===== config.mk =====
export PLATFORM = ihp-sg13g2
export DESIGN_NAME = dmem_responder
export DESIGN_NICKNAME = d
export VERILOG_FILES = /design/src/rtl/dmem_responder.sv
export SDC_FILE = /design/constraint.sdc
export NUM_CORES = 2
export LEC_CHECK = 0
export BUFFER_PORTS_ARGS = -buffer_cell sg13g2_buf_2
export CAP_MARGIN = 20
export CORE_ASPECT_RATIO = 0.75
export CORE_UTILIZATION = 54
export CTS_BUF_LIST = sg13g2_buf_8 sg13g2_buf_16
export CTS_CLUSTER_SIZE = 7
export DETAILED_ROUTE_END_ITERATION = 7
export PLACE_DENSITY = 0.76
export SLEW_MARGIN = 20
export SYNTH_ARGS = -nofsm -noshare
export SYNTH_HDL_FRONTEND = slang
export SYNTH_SLANG_ARGS = --single-unit

===== constraint.sdc =====
create_clock -name clk -period 2.45 [get_ports clk]
set_clock_uncertainty 0.05 [all_clocks]
set_input_delay 0.49 -clock clk [delete_from_list [all_inputs] [get_ports clk]]
set_output_delay 0.49 -clock clk [all_outputs]
set_load 0.01 [all_outputs]

===== src/rtl/dmem_responder.sv =====
// Stallable data-memory target for the core's load/store port: valid/ready request in,
// programmable wait states, byte/half/word access on a word array, extended data or error out.
module dmem_responder #(
  parameter int DEPTH_WORDS = 64,
  parameter int WAIT_STATES = 1
) (
  input  logic        clk,
  input  logic        reset,
  input  logic        req_valid,
  output logic        req_ready,
  input  logic        req_we,
  input  logic [31:0] req_addr,
  input  logic [2:0]  req_funct3,
  input  logic [31:0] req_wdata,
  output logic        resp_valid,
  input  logic        resp_ready,
  output logic [31:0] resp_rdata,
  output logic        resp_err
);

  // state  | meaning
  // S_IDLE | ready for a request
  // S_WAIT | counting down wait states for the latched request
  // S_RESP | response held until the core takes it
  typedef enum logic [1:0] {S_IDLE, S_WAIT, S_RESP} state_t;

  localparam int         AW      = (DEPTH_WORDS > 1) ? $clog2(DEPTH_WORDS) : 1;
  localparam logic [3:0] WS      = 4'(WAIT_STATES);
  localparam logic [29:0] DEPTH_L = 30'(DEPTH_WORDS);

  state_t      r_state, w_state_nxt;
  logic [3:0]  r_cnt;
  logic        r_we;
  logic [31:0] r_addr;
  logic [2:0]  r_funct3;
  logic [31:0] r_wdata;
  logic [31:0] r_rdata;
  logic        r_err;
  logic [31:0] r_mem [DEPTH_WORDS];

  logic          w_accept;
  logic          w_enter_resp;
  logic          w_we;
  logic [31:0]   w_addr;
  logic [2:0]    w_funct3;
  logic [31:0]   w_wdata;
  logic          w_err;
  logic [AW-1:0] w_idx;
  logic [31:0]   w_word;
  logic [31:0]   w_wr_word;
  logic [31:0]   w_rep;
  logic [3:0]    w_be;
  logic [7:0]    w_byte;
  logic [15:0]   w_half;
  logic [31:0]   w_ld_data;

  assign req_ready  = (r_state == S_IDLE);
  assign resp_valid = (r_state == S_RESP);
  assign resp_rdata = r_rdata;
  assign resp_err   = r_err;
  assign w_accept   = req_valid && req_ready;

  always_comb begin
    w_state_nxt = r_state;
    case (r_state)
      S_IDLE: if (req_valid) w_state_nxt = (WS == 4'd0) ? S_RESP : S_WAIT;
      S_WAIT: if (r_cnt <= 4'd1) w_state_nxt = S_RESP;
      S_RESP: if (resp_ready) w_state_nxt = S_IDLE;
      default: w_state_nxt = S_IDLE;
    endcase
  end

  assign w_enter_resp = (w_state_nxt == S_RESP) && (r_state != S_RESP);

  // With zero wait states the access happens on the accept edge, so use the live request.
  assign w_we     = (r_state == S_IDLE) ? req_we     : r_we;
  assign w_addr   = (r_state == S_IDLE) ? req_addr   : r_addr;
  assign w_funct3 = (r_state == S_IDLE) ? req_funct3 : r_funct3;
  assign w_wdata  = (r_state == S_IDLE) ? req_wdata  : r_wdata;

  always_comb begin
    w_err = 1'b0;
    case (w_funct3)
      3'b000, 3'b100: w_err = 1'b0;
      3'b001, 3'b101: w_err = w_addr[0];
      3'b010:         w_err = (w_addr[1:0] != 2'b00);
      default:        w_err = 1'b1;
    endcase
    if (w_we && w_funct3[2]) w_err = 1'b1;
    if (w_addr[31:2] >= DEPTH_L) w_err = 1'b1;
  end

  assign w_idx  = w_addr[AW+1:2];
  assign w_word = r_mem[w_idx];

  always_comb begin
    w_be  = 4'b1111;
    w_rep = w_wdata;
    case (w_funct3[1:0])
      2'b00: begin
        w_be  = 4'b0001 << w_addr[1:0];
        w_rep = {4{w_wdata[7:0]}};
      end
      2'b01: begin
        w_be  = w_addr[1] ? 4'b1100 : 4'b0011;
        w_rep = {2{w_wdata[15:0]}};
      end
      default: begin
        w_be  = 4'b1111;
        w_rep = w_wdata;
      end
    endcase
    w_wr_word = w_word;
    for (int i = 0; i < 4; i++) begin
      if (w_be[i]) w_wr_word[8*i +: 8] = w_rep[8*i +: 8];
    end
  end

  always_comb begin
    case (w_addr[1:0])
      2'b00:   w_byte = w_word[7:0];
      2'b01:   w_byte = w_word[15:8];
      2'b10:   w_byte = w_word[23:16];
      default: w_byte = w_word[31:24];
    endcase
    w_half = w_addr[1] ? w_word[31:16] : w_word[15:0];
    case (w_funct3)
      3'b000:  w_ld_data = {{24{w_byte[7]}}, w_byte};
      3'b100:  w_ld_data = {24'h0, w_byte};
      3'b001:  w_ld_data = {{16{w_half[15]}}, w_half};
      3'b101:  w_ld_data = {16'h0, w_half};
      default: w_ld_data = w_word;
    endcase
  end

  always_ff @(posedge clk) begin
    if (reset) begin
      r_state <= S_IDLE;
      r_cnt   <= 4'd0;
      r_rdata <= 32'h0;
      r_err   <= 1'b0;
    end else begin
      r_state <= w_state_nxt;
      if (w_accept) begin
        r_cnt <= WS;
      end else if (r_state == S_WAIT) begin
        r_cnt <= r_cnt - 4'd1;
      end
      if (w_enter_resp) begin
        r_err   <= w_err;
        r_rdata <= (w_err || w_we) ? 32'h0 : w_ld_data;
      end
    end
  end

  always_ff @(posedge clk) begin
    if (w_accept) begin
      r_we     <= req_we;
      r_addr   <= req_addr;
      r_funct3 <= req_funct3;
      r_wdata  <= req_wdata;
    end
  end

  // Array is never cleared; a reset edge suppresses any write that would land on it.
  always_ff @(posedge clk) begin
    if (!reset && w_enter_resp && w_we && !w_err) begin
      r_mem[w_idx] <= w_wr_word;
    end
  end

endmodule


Word-level counts from Yosys, hierarchy flattened

Memory sizes are Yosys's and may differ from the RTL's.
Index checks and enable logic that the tools add are counted.

Shift-type cells: 1
Mux-type cells: 26
Equal/unequal tests: 11
$lt $le $gt $ge: 2
Add/sub/neg operators: 1
Reductions and logical operators: 18

Operators with widths:

| cell                                                                                  | number |
|---|---|
| 32-bit one-hot mux with 4 select lines                                                | 1 |
| 32-bit two-way mux                                                                    | 3 |
| 32-bit one-hot mux with 2 select lines                                                | 1 |
| 8-bit two-way mux                                                                     | 4 |
| 30-bit by 7-bit greater-or-equal comparator with 1-bit output (second input constant) | 1 |
| 8-bit one-hot mux with 3 select lines                                                 | 1 |
| 16-bit two-way mux                                                                    | 1 |
| 4-bit one-hot mux with 2 select lines                                                 | 1 |
| 1-bit two-way mux                                                                     | 7 |
| 2-bit by 1-bit == test with 1-bit output (second input constant)                      | 3 |
| 2-bit == test (second input constant)                                                 | 3 |
| 3-bit == test (second input constant)                                                 | 2 |
| 1-bit logical AND                                                                     | 6 |
| 2-bit zero test                                                                       | 3 |
| 2-bit two-way mux                                                                     | 3 |
| 2-bit one-hot mux with 3 select lines                                                 | 1 |
| 2-bit OR reduction                                                                    | 3 |
| 4-bit by 1-bit <= comparator with 1-bit output (second input constant)                | 1 |
| 4-bit two-way mux                                                                     | 1 |
| 2-bit nonzero test                                                                    | 2 |
| 1-bit by 2-bit left shift with 4-bit output (first input constant)                    | 1 |
| 4-bit by 1-bit subtractor with 4-bit output (second input constant)                   | 1 |
| 3-bit by 1-bit == test with 1-bit output (second input constant)                      | 1 |
| 3-bit by 2-bit == test with 1-bit output (second input constant)                      | 1 |
| 6 further kinds                                                                       | 7 |

Register bits after elaboration: 107
Input bits: 72
Word-level logic and storage cells: 69
Output and inout bits: 35
Memories: 1
Memory bits (writable): 2,048

Memories:

| name  | depth | bits a word | read ports | clocked after memory_dff | wr ports | line | RTL |
|---|---|---|---|---|---|---|---|
| r_mem | 64    | 32          | 1          | 0                        | 1        | 39   | `logic [31:0] r_mem [DEPTH_WORDS];` |

Depth between registers and ports, before layout

Word-level depth: 11
Depth in mapped cells: 20
Depth with buffers taken out: 11

Worst setup path before layout

OpenSTA, ideal clock, no wires.

Path type: input to register
From: input req_addr[2]
To: memory r_mem[17][14]
Arrival time: 2.232 ns
Setup time: 0.123 ns
Path slack: 0.046 ns
Required time: 2.277 ns
Cell stages on the path: 18
Path buffers: 9
Cells stage by stage: buf_2 > buf_4 > inv_1 > mux2_1 > buf_4 > buf_16 > buf_16 > buf_16 > mux2_1 > a221oi_1 > a21oi_1 > a21o_1 > or4_1 > o21ai_1 > buf_2 > buf_16 > buf_16 > a21oi_1

Word-level cells in the longest chain between the ends: 7
Elaborated cells between the ends (all ways): 9
Classes of those cells: 1 x order compare; 5 x mux; 2 x reduce/logical; 1 x memory

Ends and longest elaborated chain:

| item                                                          | line | RTL |
|---|---|---|
| from (decl)                                                   | 12   | `input logic [31:0] req_addr,` |
| 32-bit two-way mux (*)                                        | 77   | `assign w_addr = (r_state == S_IDLE) ? req_addr : r_addr;` |
| 30-bit by 7-bit greater-or-equal comparator with 1-bit output | 90   | `if (w_addr[31:2] >= DEPTH_L) w_err = 1'b1;` |
| 1-bit two-way mux                                             | 90   |  |
| 1-bit zero test                                               | 167  | `if (!reset && w_enter_resp && w_we && !w_err) begin` |
| 1-bit logical AND                                             | 167  |  |
| 1-bit two-way mux                                             | 167  |  |
| 1-bit two-way mux (implied by the code)                       | 168  | `r_mem[w_idx] <= w_wr_word;` |
| to (decl)                                                     | 39   |  |

Mark *: on every way between the ends. The rest lies on a longest branch, timed or not.

Final worst setup path

From: register r_state[1]
To: memory r_mem[7][8]

Word-level cells in the longest chain between the ends: 11
Elaborated cells between the ends (all ways): 41
Classes of those cells: 1 x order compare; 9 x eq/ne; 1 x shift; 17 x mux; 12 x reduce/logical; 1 x memory

Ends and longest elaborated chain:

| item                                                                                                   | line | RTL |
|---|---|---|
| from (decl)                                                                                            | 31   | `state_t r_state, w_state_nxt;` |
| from (signal assigned)                                                                                 | 143  | `r_state <= w_state_nxt;` |
| branches (longest 11 deep; another with 30-bit by 7-bit greater-or-equal comparator with 1-bit output) | n/a  |  |

Parallel ways; which one is timed is not known.

==> flow_summary.ini <==
[run_status]
status = finished with violations
violations = fanout limit, setup timing

[clock_network]
cts_sinks = 2155
cts_tree = done
cts_root_buf = buf_16
cts-buffers-inserted = 389
clock_latency_ns = 0.47
cts_hold_buffers = 0
cts.clk_slew.worst_paths_ns = 0.02
htreeDepth = 6
clock_path_buffers = 4

[global_route]
grt_max_degree = 17
grt_overflow = 0
grtUsageTotal = 0.172
antenna_found_initial = 1
grt_pass1_vias = 87100
grt_pass1_wl_mm = 774

[sta]
fmax_mhz = 291
grt_setup_unrepaired = true
finalCritPeriodShare = 1.40
fin_ws_ns = -0.982
final_max_slew_viol_count = 0
hold_violations = 0
worstMarginPinSlew_ns = 0.556
fin_crit_ns = 3.43
drv_fanout = 1
timing.hold.ws_ns = 0.178
relSlewSlack = 0.778
setup_violations = 2080

[layout]
final_cell_count_no_fill = 13400
layout.nets = 13500
syn_to_final_growth_pct = 31.4
drive_above_1_share = 0.199
fin_util = 0.713
layout_common_cells = dfrbpq_1, tiehi, nor2_1

[critical_path]
worstPathArrival_ns = 3.70
path_class = register to register
rrSetupSlack_ns = -0.98
crit_required_ns = 2.72
cp-start-kind = register
endpoint_kind = register
cp_max_fo = 7

[route]
dr_total_vias = 94000
drt-vias-per-instance = 7.02
drc = 0
ant_nets = 0
first_pass_iters = 6
wire_per_inst_um = 44.6
drt_iter0_drc = 9939
totalWireLength_mm = 598

[power]
p_sw_mw = 21.6
clkPwrFrac = 0.350
vdd_drop_max_mv = 11.4
p_seq_frac = 0.472
p_leak_nw = 9130
intPower_mw = 80.5
combPwrFrac = 0.178
power_per_cell_area_nw_per_um2 = 405
netSwitchingFraction = 0.211

[yosys]
synth_seq_cells = 2155
ys.flop_type = dfrbpq_1
synth_area_um2 = 192000
seq_area_frac_synth = 0.551
syn_inst = 9247
ys_types = 40
synth_warnings = 1
synth.avg_cell_area_um2 = 20.7

[die]
dieArea_um2 = 398000
nWellTaps = 0
die_h_um = 551
start_util = 0.543
rows = 136
fp.dieW_um = 723
ios = 107
coreArea_um2 = 353000

[place]
globalplace.congestion = 0.562
dp_hpwl_mm = 416
io_buffers = 106
place_inst = 12800

[hold_path]
holdCritPathClass = primary input to register

[run]
maxCapViolations = 0
==> flip-flops by register name, indices dropped and copies added, names as in the netlist <==
register / count
r_funct3: 3
r_mem: 2048
resp_err: 1
resp_rdata: 32
r_wdata: 32
r_cnt: 4
r_addr: 32
r_state: 2
r_we: 1
==> worst paths after layout <==
check                startpoint             to  cells past startpoint
setup / recovery     r_state[1]    r_mem[7][8]                     21
hold / removal     req_wdata[2]     r_wdata[2]                      2
setup reg to reg     r_state[1]    r_mem[7][8]                     21
hold reg to reg   resp_rdata[3]  resp_rdata[3]                      2
==> routing by layer <==
metal / vias up / GRT usage / wire length [µm]
Metal5: - / 0.00837 / 14100
Metal4: 587 / 0.0215 / 72700
Metal3: 7899 / 0.295 / 263000
Metal2: 44800 / 0.370 / 248000
Metal1: 40800 / - / -
==> power by group through the flow <==
stage | sequential [mW] | combinational (mW) | clock (mW)
2_1_floorplan | 48.5 | 8.86 | 0
3_3_place_gp | 48.5 | 13.3 | 0
3_5_place_dp | 48.5 | 13.5 | 0
4_1_cts | 48.1 | 14.8 | 35.1
5_1_grt | 48.1 | 18.5 | 36.7
6_report | 48.1 | 18.2 | 35.8
==> synthesized netlist by cell type, types with 6 or more instances <==
cell / number / share of area
nand3_1: 259 / 0.012
a21o_1: 39 / 0.0026
nor2_1: 1534 / 0.058
nand2b_1: 33 / 0.0016
mux2_1: 1104 / 0.10
nor2b_1: 27 / 0.0013
nand3b_1: 6 / 0.00040
buf_4: 357 / 0.027
and4_1: 20 / 0.0015
buf_2: 121 / 0.0057
buf_16: 77 / 0.018
a21oi_1: 1305 / 0.062
buf_1: 72 / 0.0027
buf_8: 454 / 0.056
inv_1: 20 / 0.00057
nand4_1: 201 / 0.011
or4_1: 7 / 0.00053
a22oi_1: 792 / 0.045
and3_1: 9 / 0.00060
nand2_1: 157 / 0.0059
dfrbpq_1: 2155 / 0.55
nor4_2: 6 / 0.00068
o21ai_1: 95 / 0.0045
nor4_1: 22 / 0.0012
or2_1: 11 / 0.00052
a21oi_2: 191 / 0.014
nor3_1: 42 / 0.0020
a221oi_1: 63 / 0.0048
and2_1: 48 / 0.0023
==> cells by family (layout without fill, tap and decap cells) <==
group / Yosys count / in the layout / synth area share
xor gates and xnor gates: 2 / 2 / 0.000151
AOI/OAI and AO/OA: 2485 / 2485 / 0.133
buffers and inverters: 1102 / 3096 / 0.110
and+or+nand+nor: 2395 / 2395 / 0.101
other: 1 / 2160 / 0.0000379
muxes: 1107 / 1107 / 0.105
DFF: 2155 / 2155 / 0.551
==> stage by stage <==
stage	area [µm²]	power (mW)	TNS, ns	setup slack [ns]
floorplan	207000	57.3	0	0.0456
global placement	223000	61.8	-1748.33	-1.50
detailed placement	223000	62.0	-1820.05	-1.48
CTS	245000	98.1	-1326.54	-0.847
global route	252000	103	-1726.86	-1.06
finish	252000	102	-1470.77	-0.982
==> final cells by class <==
type	instances	area, µm²
Antenna cell	5	27.2
Clock inverter	1	5.44
Multi-Input combinational cell	5989	66300
Clock buffer	401	18200
Fill cell	13100	101000
Sequential cell	2155	106000
Inverter	21	120
Timing Repair Buffer	2673	46000
Tie cell	2155	15600
==> timing repair <==
item / CTS / global route
setup buffers: 67 / 141
pin swaps: 64 / 137
endpoints found under the setup margin: 2081 / 2081
resized for setup: 339 / 559
==> critical path: stages (launching register included) <==
cell	delay (ns)
dfrbpq_1	0.17
or2_2	0.23
buf_8	0.12
mux2_2	0.17
buf_8	0.11
and2_2	0.18
buf_16	0.13
buf_16	0.08
buf_16	0.07
buf_16	0.07
a22oi_1	0.09
nand4_1	0.36
buf_4	0.18
a22oi_1	0.11
buf_2	0.12
nand4_1	0.12
buf_4	0.14
o21ai_1	0.20
buf_8	0.17
buf_1	0.11
buf_1	0.16
a21oi_1	0.12
No activity file was read; power rests on OpenSTA's default activity.
